### src/rtl/rsa_pkg.sv
// Shared definitions for the RSA blocks: default operand width and exponentiator states.
package rsa_pkg;

  localparam int unsigned DefaultW = 8;

  typedef enum logic [1:0] {
    StIdle,
    StSqr,
    StMul,
    StDone
  } rsa_state_e;

endpackage

### src/rtl/rsa_modexp_if.sv
// Start/finish handshake and operand bus of the modular exponentiator.
interface rsa_modexp_if #(
  parameter int unsigned W = rsa_pkg::DefaultW
) ();

  logic         start;
  logic [W-1:0] base;
  logic [W-1:0] exp;
  logic [W-1:0] n;
  logic [W-1:0] result;
  logic         finish;
  logic         busy;
  logic         err;

  modport master (
    output start, base, exp, n,
    input  result, finish, busy, err
  );

  modport slave (
    input  start, base, exp, n,
    output result, finish, busy, err
  );

endinterface

### src/rtl/rsa_modmul.sv
// Sequential a*b mod n by interleaved shift-add, MSB of b first; one bit per cycle.
module rsa_modmul #(
  parameter int unsigned W = 8
) (
  input  logic         clk,
  input  logic         rst,
  input  logic         start_i,
  input  logic [W-1:0] a_i,
  input  logic [W-1:0] b_i,
  input  logic [W-1:0] n_i,
  output logic         done_o,
  output logic [W-1:0] res_o
);

  localparam int unsigned CntW = $clog2(W + 1);

  logic [W-1:0]    a_q, b_q, n_q, acc_q;
  logic [CntW-1:0] cnt_q;

  logic [W+1:0] nx, sum, red1;

  // 2*acc + a < 3n fits in W+2 bits, so two conditional subtractions suffice.
  always_comb begin
    nx   = {2'b00, n_q};
    sum  = ({2'b00, acc_q} << 1) + (b_q[W-1] ? {2'b00, a_q} : '0);
    red1 = (sum >= nx) ? sum - nx : sum;
    res_o = (red1 >= nx) ? W'(red1 - nx) : W'(red1);
  end

  // done_o marks the last iteration cycle; res_o then carries the final product.
  assign done_o = (cnt_q == CntW'(1));

  always_ff @(posedge clk or posedge rst) begin
    if (rst) begin
      a_q   <= '0;
      b_q   <= '0;
      n_q   <= '0;
      acc_q <= '0;
      cnt_q <= '0;
    end else if (start_i) begin
      a_q   <= a_i;
      b_q   <= b_i;
      n_q   <= n_i;
      acc_q <= '0;
      cnt_q <= CntW'(W);
    end else if (cnt_q != '0) begin
      acc_q <= res_o;
      b_q   <= b_q << 1;
      cnt_q <= cnt_q - CntW'(1);
    end
  end

endmodule

### src/rtl/rsa_modexp.sv
// Left-to-right square-and-multiply base^exp mod n; latency deliberately tracks hw(exp).
module rsa_modexp
  import rsa_pkg::*;
#(
  parameter int unsigned W = DefaultW
) (
  input logic         clk,
  input logic         rst,
  rsa_modexp_if.slave bus
);

  localparam int unsigned IdxW = (W > 1) ? $clog2(W) : 1;

  rsa_state_e    state_q, state_d;
  logic [IdxW-1:0] idx_q, idx_d;
  logic [W-1:0]  acc_q, acc_d;
  logic [W-1:0]  base_q, base_d, exp_q, exp_d, n_q, n_d;
  logic [W-1:0]  result_q, result_d;
  logic          launch_q, launch_d;
  logic          err_pend_q, err_pend_d;
  logic          finish_q, finish_d;
  logic          busy_q, busy_d;
  logic          err_q, err_d;

  logic          accept;
  logic          mm_start, mm_done;
  logic [W-1:0]  mm_a, mm_b, mm_res;

  // The finish cycle still has busy high, so the first new start lands one cycle later.
  assign accept = (state_q == StIdle) && bus.start && !busy_q;

  rsa_modmul #(
    .W(W)
  ) u_modmul (
    .clk    (clk),
    .rst    (rst),
    .start_i(mm_start),
    .a_i    (mm_a),
    .b_i    (mm_b),
    .n_i    (n_q),
    .done_o (mm_done),
    .res_o  (mm_res)
  );

  always_ff @(posedge clk or posedge rst) begin
    if (rst) begin
      state_q    <= StIdle;
      idx_q      <= '0;
      acc_q      <= '0;
      base_q     <= '0;
      exp_q      <= '0;
      n_q        <= '0;
      result_q   <= '0;
      launch_q   <= 1'b0;
      err_pend_q <= 1'b0;
      finish_q   <= 1'b0;
      busy_q     <= 1'b0;
      err_q      <= 1'b0;
    end else begin
      state_q    <= state_d;
      idx_q      <= idx_d;
      acc_q      <= acc_d;
      base_q     <= base_d;
      exp_q      <= exp_d;
      n_q        <= n_d;
      result_q   <= result_d;
      launch_q   <= launch_d;
      err_pend_q <= err_pend_d;
      finish_q   <= finish_d;
      busy_q     <= busy_d;
      err_q      <= err_d;
    end
  end

  always_comb begin
    state_d    = state_q;
    idx_d      = idx_q;
    acc_d      = acc_q;
    base_d     = base_q;
    exp_d      = exp_q;
    n_d        = n_q;
    launch_d   = 1'b0;
    err_pend_d = err_pend_q;
    unique case (state_q)
      StIdle: begin
        if (accept) begin
          base_d     = bus.base;
          exp_d      = bus.exp;
          n_d        = bus.n;
          err_pend_d = 1'b0;
          if (bus.n < W'(2)) begin
            acc_d   = '0;
            state_d = StDone;
          end else if (bus.base >= bus.n) begin
            acc_d      = '0;
            err_pend_d = 1'b1;
            state_d    = StDone;
          end else begin
            acc_d    = W'(1);
            idx_d    = IdxW'(W - 1);
            launch_d = 1'b1;
            state_d  = StSqr;
          end
        end
      end
      StSqr: begin
        if (mm_done) begin
          acc_d = mm_res;
          if (exp_q[idx_q]) begin
            launch_d = 1'b1;
            state_d  = StMul;
          end else if (idx_q == '0) begin
            state_d = StDone;
          end else begin
            idx_d    = idx_q - IdxW'(1);
            launch_d = 1'b1;
          end
        end
      end
      StMul: begin
        if (mm_done) begin
          acc_d = mm_res;
          if (idx_q == '0) begin
            state_d = StDone;
          end else begin
            idx_d    = idx_q - IdxW'(1);
            launch_d = 1'b1;
            state_d  = StSqr;
          end
        end
      end
      StDone: state_d = StIdle;
      default: state_d = StIdle;
    endcase
  end

  always_comb begin
    mm_start = launch_q;
    mm_a     = acc_q;
    mm_b     = (state_q == StMul) ? base_q : acc_q;
    finish_d = (state_q == StDone);
    result_d = (state_q == StDone) ? acc_q : result_q;
    if (accept) begin
      err_d = 1'b0;
    end else if (state_q == StDone) begin
      err_d = err_pend_q;
    end else begin
      err_d = err_q;
    end
    if (accept) begin
      busy_d = 1'b1;
    end else if (finish_q) begin
      busy_d = 1'b0;
    end else begin
      busy_d = busy_q;
    end
  end

  assign bus.result = result_q;
  assign bus.finish = finish_q;
  assign bus.busy   = busy_q;
  assign bus.err    = err_q;

endmodule

### src/flat_wrapper.sv
// flat-port wrapper written by rule: the top's interface ports become plain ports
module rsa_modexp_flat import rsa_pkg::*;
#(
  parameter int unsigned W = DefaultW
)
  (clk, rst, bus_start, bus_base, bus_exp, bus_n, bus_result, bus_finish, bus_busy, bus_err);
  rsa_modexp_if #(.W(W)) bus_i ();
  input logic clk;
  input logic rst;
  input wire logic [$bits(bus_i.start)-1:0] bus_start;
  input wire logic [$bits(bus_i.base)-1:0] bus_base;
  input wire logic [$bits(bus_i.exp)-1:0] bus_exp;
  input wire logic [$bits(bus_i.n)-1:0] bus_n;
  output wire logic [$bits(bus_i.result)-1:0] bus_result;
  output wire logic [$bits(bus_i.finish)-1:0] bus_finish;
  output wire logic [$bits(bus_i.busy)-1:0] bus_busy;
  output wire logic [$bits(bus_i.err)-1:0] bus_err;
  assign bus_i.start = bus_start;
  assign bus_i.base = bus_base;
  assign bus_i.exp = bus_exp;
  assign bus_i.n = bus_n;
  assign bus_result = bus_i.result;
  assign bus_finish = bus_i.finish;
  assign bus_busy = bus_i.busy;
  assign bus_err = bus_i.err;
  rsa_modexp #(.W(W)) u_core (.clk(clk), .rst(rst), .bus(bus_i));
endmodule
### config.mk
export PLATFORM = ihp-sg13g2
export DESIGN_NAME = rsa_modexp_flat
export DESIGN_NICKNAME = d
export VERILOG_FILES = /design/src/rtl/rsa_pkg.sv /design/src/rtl/rsa_modexp_if.sv /design/src/rtl/rsa_modmul.sv /design/src/rtl/rsa_modexp.sv /design/src/flat_wrapper.sv
export SDC_FILE = /design/constraint.sdc
export NUM_CORES = 1
export LEC_CHECK = 0
export BUFFER_PORTS_ARGS = -buffer_cell sg13g2_buf_2
export CAP_MARGIN = 0
export CORE_MARGIN = 25
export CORE_UTILIZATION = 63
export CTS_BUF_LIST = sg13g2_buf_2 sg13g2_buf_4 sg13g2_buf_8
export CTS_CLUSTER_SIZE = 8
export DETAILED_ROUTE_END_ITERATION = 6
export GPL_TIMING_DRIVEN = 0
export PLACE_DENSITY_LB_ADDON = 0.15
export SYNTH_ARGS = -nofsm -noshare
export SYNTH_HDL_FRONTEND = slang
export SYNTH_SLANG_ARGS = --single-unit
### constraint.sdc
create_clock -name clk -period 4.42 [get_ports clk]
set_clock_uncertainty 0.1 [all_clocks]
set_input_delay 0.884 -clock clk [delete_from_list [all_inputs] [get_ports clk]]
set_output_delay 0.884 -clock clk [all_outputs]
set_load 0.02 [all_outputs]
==> out/metrics.cfg, run 1 <==
[floorplanning]
io_pins=38
die_area_um2=34340
n_tap_cell=0
core_area_um2=17840
num_rows=35
dieWidth_um=185.3
die_h_um=185.3
initial_core_util_pct=64.65

[synthesis]
syn_inst=802
post-synth-top-count-cell=dfrbpq_1
yosysTopAreaCell=dfrbpq_1
ys_ff_latch=86
synth_xor_area_share_pct=2.139
synth_nets=829
synth-main-ff-cell=dfrbpq_1
yosysWarningCount=1
yosysSeqAreaShare_pct=36.52
synth_mux_area_share_pct=10.74
synth_compound_area_share_pct=16.37
yosysTopAreaCellShare_pct=36.52
synthTopCellsByArea=dfrbpq_1 37%, mux2_1 9.9%, o21ai_1 6.0%, nand2_1 4.2%, buf_1 4.2%
synth_comb_area_leader=simple AND/OR/NAND/NOR gates
synth.avg_cell_area_um2=14.38
synth_area_um2=11540
synth_common_cells=86 x dfrbpq_1, 76 x o21ai_1, 67 x nand2_1, 66 x buf_1, 63 x mux2_1
ys_types=36
yosys.area_share.simple_pct=26.36

[cts]
cts_tree=done
ctsHtreeMaxLevel=4
cts.sinks=86
clock_path_buffers=2
cts_buffers=17
clock_latency_ps=330
clk_pin_slew_ps=40
postCtsHoldBufs=0
cts-root-buf=buf_4

[global_route]
overflow=0
grt_pass1_vias=6280
grtUsageTotal_pct=10.58
antenna_found_initial=0
grt_max_degree=17
grt_pass1_wl_um=41720

[outcome]
violations=max-fanout violations
outcome=complete, but fails checks

[sta]
period_minus_slack_ps=4161
drv_slew=0
worstMarginPinSlew_ps=483.7
fin_crit_sh_pct=94.13
fin_ws_ps=259.5
slew-limit-headroom_pct=80.71
finalHoldViolations=0
drv_fanout=1
setup_viol=0
grt_setup_unrepaired=yes
fmax_mhz=240.4

[setup_path]
startpoint_type=flop
max_stage_delay_ps=270
cp-end-kind=flop
crit_top_cell=a221oi_1
critPathRequiredTime_ps=4520
cp_slowest_cell=dfrbpq_1
arrival_ps=4260
worstPathMaxFanout=8
criticalPathCategory=reg -> reg
reg2reg_setup_slack_ps=260

[min_path]
min_path_type=reg -> reg

[cells_and_area]
nNetsFinal=960
syn2layout_area_growth_pct=12.08
num_antenna_cells=0
drive_gt1_share_pct=11.16
final_util_pct=72.46

[routing]
drc_errors=0
vias=6608
wl_per_cell_um=28.72
drt_iter0_drc=573
drtPass1Iterations=5
wl_um=27030
ant_nets=0
viasPerCell=7.022

[run]
drv_cap=0

[place]
pre_cts_ws_ps=-226.5
dp_hpwl_um=21450
globalplace.congestion=0.5453
io_buffers=37

-- final cells by class --
type,instances,area [um^2]
clock inverter,10,54.43
multi-input combinational,599,6437
clock buffer,17,391.9
inverter,32,176.0
fill,831,4915
sequential,86,4213
buffer,85,736.6
timing repair buffer,112,919.9
-- worst max-delay path, delay by kind of cell, from the launching register on --
family | cells | cell delay, ps
flip-flops | 1 | 270
AND/OR/NAND/NOR | 9 | 1190
buffers and inverters | 10 | 1140
AO/OA/AOI/OAI | 9 | 1320
-- flip-flops by register name, indices dropped and copies added (netlist names) --
name / count
u_core.acc_q: 8
u_core.base_q: 8
u_core.bus.busy: 1
u_core.bus.err: 1
u_core.bus.finish: 1
u_core.bus.result: 8
u_core.err_pend_q: 1
u_core.exp_q: 8
u_core.idx_q: 3
u_core.launch_q: 1
u_core.n_q: 8
u_core.state_q: 2
u_core.u_modmul.a_q: 8
u_core.u_modmul.acc_q: 8
u_core.u_modmul.b_q: 8
u_core.u_modmul.cnt_q: 4
u_core.u_modmul.n_q: 8
-- per-stage QoR --
step	TNS [ps]	hold WS [ps]	std cells	area (um^2)
after floorplan	0	160.4	802	11540
after global placement	0	151.9	839	11870
after detailed placement	-1041	159.9	897	12290
after CTS	0	170.1	927	12770
after global routing	-26.11	182.0	941	12930
final	0	167.0	941	12930
-- timing repair --
action | in CTS | in global routing
gates resized for setup | 2 | 19
hold endpoints to repair | 0 | 0
setup endpoints to repair | 10 | 15
setup buffers | 3 | 14
pin swaps | 3 | 11
-- worst paths after layout --
| check | end | startpoint | cells past startpoint |
|---|---|---|---|
| worst max-delay path | u_core.u_modmul.acc_q[4] | u_core.u_modmul.a_q[1] | 28 |
| worst min-delay path | u_core.bus.busy | u_core.bus.finish | 1 |
| worst max register to register | u_core.u_modmul.acc_q[4] | u_core.u_modmul.a_q[1] | 28 |
| worst min register to register | u_core.bus.busy | u_core.bus.finish | 1 |
| max in group asynchronous | u_core.base_q[1] | rst | 6 |
| min in group asynchronous | u_core.u_modmul.acc_q[3] | rst | 3 |
-- cell usage in the layout (no fill, tap or decap), types with 8 or more instances in the layout --
| cell | synthesis | final |
|---|---|---|
| or2_1 | 9 | 9 |
| nand2_1 | 67 | 65 |
| nor2b_1 | 13 | 13 |
| inv_1 | 32 | 41 |
| nor2_1 | 55 | 54 |
| a221oi_1 | 25 | 25 |
| a21oi_1 | 45 | 45 |
| a22oi_1 | 19 | 19 |
| and2_1 | 20 | 20 |
| mux2_1 | 63 | 63 |
| a21o_1 | 14 | 14 |
| buf_4 | 7 | 10 |
| nor3_1 | 24 | 24 |
| o21ai_1 | 76 | 76 |
| buf_8 | 3 | 19 |
| nand3_1 | 42 | 42 |
| nor4_1 | 11 | 10 |
| nand2b_1 | 39 | 39 |
| nand3b_1 | 12 | 12 |
| buf_2 | 9 | 62 |
| xnor2_1 | 10 | 10 |
| nand4_1 | 16 | 16 |
| buf_1 | 66 | 123 |
| or4_1 | 8 | 8 |
| dfrbpq_1 | 86 | 86 |
-- kinds of logic after synthesis --
| kind of cell | after synthesis |
|---|---|
| AO/OA/AOI/OAI | 182 |
| AND/OR/NAND/NOR | 334 |
| multiplexers | 66 |
| flip-flops | 86 |
| XOR/XNOR | 17 |
| buffers and inverters | 117 |
-- layer usage --
metal	vias to the layer above	wire length (um)	GRT usage [%]	part of all wire [%]
Metal1	3170	-	-	-
Metal2	3058	12740	26.16	47
Metal3	372	11940	16.72	44
Metal4	8	2294	0.5547	8.5
Metal5	-	46	0	0.17
Power of run 1 is not shown: default switching activity piles up to over one toggle a cycle in this logic, so the estimate is an artifact.
==> inputs of run 2 (changes only) <==
--- a/config.mk
+++ b/config.mk
@@ -14,6 +14,7 @@
 export DETAILED_ROUTE_END_ITERATION = 6
 export GPL_TIMING_DRIVEN = 0
 export PLACE_DENSITY_LB_ADDON = 0.15
+export SETUP_SLACK_MARGIN = 0.4
 export SYNTH_ARGS = -nofsm -noshare
 export SYNTH_HDL_FRONTEND = slang
 export SYNTH_SLANG_ARGS = --single-unit
==> run 2 against run 1 <==
  * The flow still finishes with violations (max-fanout violations)
  * Flip-flop and latch count stayed put
  * Register-to-register slack improved by 210 ps
  * Critical path depth increased by 1
  * First-iteration DRC count up 1.6%
  * Non-clock buffer count is 38 higher
  * Critical endpoint is now u_core.u_modmul.acc_q[3]
  * Largest cell class unchanged
==> out/metrics.cfg, run 2 (same netlist as run 1, synthesis figures left out) <==
[global_route]
overflow=0  ; unchanged
grtUsageTotal_pct=10.69  ; +0.10 points
antenna_found_initial=0  ; unchanged
grt_pass1_wl_um=42080  ; +0.88%
grt_pass1_vias=6335  ; +0.88%
grt_max_degree=17  ; unchanged

[cts]
cts-root-buf=buf_4
postCtsHoldBufs=0  ; unchanged
cts_tree=done
cts.sinks=86  ; unchanged
clock_path_buffers=2  ; unchanged
ctsHtreeMaxLevel=4  ; unchanged
clock_latency_ps=330  ; about the same
clk_pin_slew_ps=40  ; about the same
cts_buffers=17  ; unchanged

[setup_path]
criticalPathCategory=reg -> reg
cp_slowest_cell=a221oi_1
startpoint_type=flop
r2r_cells=29  ; +3.6%
reg2reg_setup_slack_ps=470  ; +210 ps
cp-end-kind=flop
regToRegStartpoint=u_core.u_modmul.acc_q[0]
worstPathMaxFanout=8  ; unchanged
arrival_ps=4050  ; -210 ps
max_stage_delay_ps=260  ; about the same
r2r_end=u_core.u_modmul.acc_q[3]
critPathRequiredTime_ps=4520  ; about the same

[routing]
viasPerCell=6.985  ; -0.54%
drc_errors=0  ; unchanged
wl_per_cell_um=28.70  ; about the same
drtPass1Iterations=5  ; unchanged
wl_um=28100  ; +4.0%
vias=6838  ; +3.5%
drt_iter0_drc=582  ; +1.6%
ant_nets=0  ; unchanged

[min_path]
whs_endpoint=u_core.bus.busy
min_path_type=reg -> reg
holdCritStartpoint=u_core.bus.finish
whs_path_depth=1  ; unchanged

[floorplanning]
n_tap_cell=0  ; unchanged
dieWidth_um=185.3  ; unchanged
core_area_um2=17840  ; unchanged
die_h_um=185.3  ; unchanged
initial_core_util_pct=64.65  ; unchanged
die_area_um2=34340  ; unchanged
num_rows=35  ; unchanged
io_pins=38  ; unchanged

[cells_and_area]
final_cells=979  ; +4.0%
seqCellArea_um2=4218  ; +0.13%
n_fill_cell=775  ; -6.7%
syn2layout_area_growth_pct=17.76
mostFrequentLayoutCell=buf_1
drive_gt1_share_pct=14.40  ; +3.2 points
final_cell_mix=144 x buf_1, 83 x dfrbpq_1, 76 x o21ai_1, 64 x nand2_1, 64 x buf_2
num_antenna_cells=0  ; unchanged
multi_input_area_um2=6519  ; +1.3%
nNetsFinal=998  ; +4.0%

[place]
dp_hpwl_um=21450  ; unchanged
globalplace.congestion=0.5453  ; unchanged
place_inst=897  ; unchanged
io_buffers=37  ; unchanged

[sta]
worstMarginPinSlew_ps=468.8  ; -14.82 ps
fmax_mhz=253.0  ; +5.2%
fin_crit_sh_pct=89.44  ; -4.7 points
drv_slew=0  ; unchanged
worst_hold_slack_ps=166.9  ; -0.08700 ps
slew-limit-headroom_pct=81.30  ; +0.59 points
period_minus_slack_ps=3953  ; -207.4 ps
finalHoldViolations=0  ; unchanged
grt_setup_unrepaired=yes
setup_viol=0  ; unchanged
drv_fanout=1  ; unchanged

[outcome]
violations=max-fanout violations
outcome=complete, but fails checks

[run]
drv_cap=0  ; unchanged

## run 2: changes by cell type in the layout (fill, tap and decap cells not counted), sizes merged
cell / before / now
buf: 214 / 252
## run 2: worst max-delay path by stage
stage / from / end / slack (ps)
3_3_place_gp: u_core.u_modmul.a_q[1] / u_core.u_modmul.acc_q[3] / 450
5_1_grt: u_core.u_modmul.b_q[7] / u_core.u_modmul.acc_q[3] / 320
3_5_place_dp: u_core.u_modmul.b_q[7] / u_core.u_modmul.acc_q[4] / -230
6_report: u_core.u_modmul.acc_q[0] / u_core.u_modmul.acc_q[3] / 470
4_1_cts: u_core.u_modmul.b_q[7] / u_core.u_modmul.acc_q[6] / 400
2_1_floorplan: u_core.u_modmul.acc_q[0] / u_core.u_modmul.acc_q[3] / 1090
## run 2: worst max-delay path, delay by kind of cell (launching register included)
kind,cells,cell delay (ps)
AOI/OAI and AO/OA,8,1100
and+or+nand+nor,11,1310
buffers and inverters,10,1110
DFF,1,190
## run 2: repair_timing
action | 4_1_cts | 5_1_grt
pin swaps | 13 | 49
setup endpoints to repair | 16 | 15
gates resized for setup | 17 | 67
setup buffers | 15 | 40
endpoints found under the hold margin | 0 | 0
## run 2: per-layer routing
metal / track usage (%) / up-vias / wire length [um]
Metal3: 16.70 / 462 / 12120
Metal5: 0 / - / 87
Metal1: - / 3248 / -
Metal4: 0.5018 / 16 / 2497
Metal2: 26.72 / 3112 / 13400
## run 2: per-stage QoR
step	setup TNS [ps]	util (%)	setup slack (ps)	instance area, um^2
floorplan	0	-	1085	11540
detailed placement	-1041	68.89	-226.5	12290
CTS	0	72.32	403.8	12910
finish	0	76.13	466.9	13580
global placement	0	66.53	449.2	11870
global route	0	76.13	316.6	13580
## run 2: layout make-up
type / instances / share of cell area, %
Multi-Input combinational cell: 599 / 47.99
Sequential cell: 86 / 31.05
Timing Repair Buffer: 150 / 10.06
Buffer: 85 / 6.278
Clock buffer: 17 / 2.885
Inverter: 32 / 1.336
Clock inverter: 10 / 0.4007
Power of run 2 is left out for the same reason.
==> inputs of run 3 (changes only) <==
--- a/config.mk
+++ b/config.mk
@@ -7,13 +7,14 @@
 export LEC_CHECK = 0
 export BUFFER_PORTS_ARGS = -buffer_cell sg13g2_buf_2
 export CAP_MARGIN = 0
-export CORE_MARGIN = 25
+export CORE_MARGIN = 24
 export CORE_UTILIZATION = 63
 export CTS_BUF_LIST = sg13g2_buf_2 sg13g2_buf_4 sg13g2_buf_8
 export CTS_CLUSTER_SIZE = 8
 export DETAILED_ROUTE_END_ITERATION = 6
 export GPL_TIMING_DRIVEN = 0
 export PLACE_DENSITY_LB_ADDON = 0.15
+export REMOVE_ABC_BUFFERS = 1
 export SETUP_SLACK_MARGIN = 0.4
 export SYNTH_ARGS = -nofsm -noshare
 export SYNTH_HDL_FRONTEND = slang
==> constraint.sdc (replaced) <==
create_clock -name clk -period 4.42 [get_ports clk]
set_clock_uncertainty 0.1 [all_clocks]
set_input_delay 0.884 -clock clk [delete_from_list [all_inputs] [get_ports clk]]
set_output_delay 0.884 -clock clk [all_outputs]
set_load 0.05 [all_outputs]
==> run 3 against run 2 <==
  * The flow still finishes with violations (max-fanout violations)
  * Maximum frequency is 0.26% higher
  * Critical endpoint unchanged
  * Critical path type unchanged
  * Hold slack gained 8.2 ps
  * Largest cell class unchanged
  * Sequential share of layout area increased by 1.4 points
  * Utilization fell by 3.2 points
  * Via count fell by 2.1%
  * Worst setup slack better by 10 ps
==> out/metrics.cfg, run 3 (same netlist as run 1, synthesis figures left out) <==
[routing]
drc_errors=0  ; unchanged
vias=6696  ; -2.1%
wl_metal3_um=10920  ; -9.9%
wl_metal4_um=2636  ; +5.6%
drtPass1Iterations=5  ; unchanged
wl_um=26580  ; -5.4%
viasPerCell=7.192  ; +3.0%
top_layer=Metal5
ant_nets=0  ; unchanged
wl_per_cell_um=28.55  ; -0.54%
drt_iter0_drc=621  ; +6.7%
metal2Wirelength_um=12970  ; -3.2%

[global_route]
grtUsageTotal_pct=10.18  ; -0.50 points
grt_pass1_vias=5987  ; -5.5%
antenna_found_initial=0  ; unchanged
grt_pass1_wl_um=39890  ; -5.2%
grt_max_degree=17  ; unchanged
overflow=0  ; unchanged

[sta]
fin_tns_setup_ps=0  ; unchanged
grt_setup_unrepaired=no
drv_fanout=1  ; unchanged
worst_hold_slack_ps=175.1  ; +8.186 ps
period_minus_slack_ps=3943  ; -10.07 ps
fmax_mhz=253.6  ; +0.26%
worstMarginPinSlew_ps=482.5  ; +13.67 ps
slew-limit-headroom_pct=80.76  ; -0.55 points
finalHoldViolations=0  ; unchanged
drv_slew=0  ; unchanged
fin_crit_sh_pct=89.21  ; -0.23 points
setup_viol=0  ; unchanged

[setup_path]
critPathLaunch=u_core.u_modmul.a_q[2]
criticalPathCategory=reg -> reg
cp-end-kind=flop
reg2reg_setup_slack_ps=480  ; about the same
worstPathMaxFanout=8  ; unchanged
regToRegStartpoint=u_core.u_modmul.a_q[2]
critical-path-top-delay-family=simple AND/OR/NAND/NOR gates
critPathRequiredTime_ps=4530  ; about the same
arrival_ps=4060  ; about the same
max_stage_delay_ps=230  ; -30 ps
startpoint_type=flop
cp_slowest_cell=nor4_2
cp_num_buf_inv=11  ; +1

[floorplanning]
die_area_um2=33610  ; -2.1%
die_h_um=183.3  ; -1.1%
num_rows=35  ; unchanged
io_pins=38  ; unchanged
core_area_um2=17840  ; unchanged
initial_core_util_pct=64.65  ; unchanged
dieWidth_um=183.3  ; -1.1%
n_tap_cell=0  ; unchanged

[run]
drv_cap=0  ; unchanged

[cts]
cts-root-buf=buf_4
cts.sinks=86  ; unchanged
cts_buffers=17  ; unchanged
clock_latency_ps=340  ; about the same
ctsHtreeMaxLevel=4  ; unchanged
cts_tree=done
clk_pin_slew_ps=40  ; about the same
clock_path_buffers=2  ; unchanged

[place]
placed_area_um2=11740  ; -4.5%
dp_hpwl_um=19610  ; -8.6%
globalplace.congestion=0.5057  ; -7.3%
place_inst=837  ; -6.7%
io_buffers=37  ; unchanged

[cells_and_area]
num_antenna_cells=0  ; unchanged
mostFrequentLayoutCell=buf_1
fin_area_um2=13010  ; -4.2%
final_cell_mix=116 x buf_1, 80 x dfrbpq_1, 76 x o21ai_1, 64 x nand2_1, 63 x mux2_1
syn2layout_area_growth_pct=12.79
final_cells=931  ; -4.9%
nNetsFinal=950  ; -4.8%
drive_gt1_share_pct=12.67  ; -1.7 points
n_fill_cell=819  ; +5.7%

[min_path]
holdCritStartpoint=u_core.bus.finish
min_path_type=reg -> reg

[outcome]
outcome=complete, but fails checks
violations=max-fanout violations

==> run 3: metrics by stage <==
stage / setup slack [ps] / util (%)
6_report: 476.9 / 72.91
5_1_grt: 298.4 / 72.91
4_1_cts: 392.1 / 69.79
3_5_place_dp: -335.7 / 65.80
3_3_place_gp: -680.3 / 62.42
2_1_floorplan: 408.2 / -
==> run 3: area by class of cell <==
cell class	instances	area, um^2	area share (%)
clock inverter	10	54.43	0.4184
sequential	86	4224	32.46
inverter	32	174.2	1.339
timing repair buffer	187	1675	12.87
clock buffer	17	391.9	3.012
multi-input combinational	599	6492	49.90
==> run 3: worst register-to-register path, delay by kind of cell (launching register included) <==
kind / cells / stage delay, ps
AND/OR/NAND/NOR: 12 / 1310
buffers and inverters: 11 / 1220
AO/OA/AOI/OAI: 7 / 960
flip-flops: 1 / 220
==> run 3: routing by layer <==
metal	vias up	track usage, %
Metal1	3151	-
Metal2	3072	26.54
Metal3	462	14.91
Metal4	11	0.7089
Metal5	-	0
==> run 3: worst paths after layout <==
path / to / depth (start not counted)
max reg2reg: u_core.u_modmul.acc_q[3] / 30
min in group asynchronous: u_core.idx_q[1] / 4
max in group asynchronous: u_core.n_q[3] / 6
min: u_core.bus.busy / 1
min reg2reg: u_core.bus.busy / 1
max: u_core.u_modmul.acc_q[3] / 30
==> run 3: repair_timing <==
action | in CTS | in global routing
setup buffers | 24 | 43
hold buffers | 0 | 0
resized for setup | 28 | 44
pin swaps | 18 | 42
setup endpoints to repair | 16 | 16
Power of run 3 is left out for the same reason.
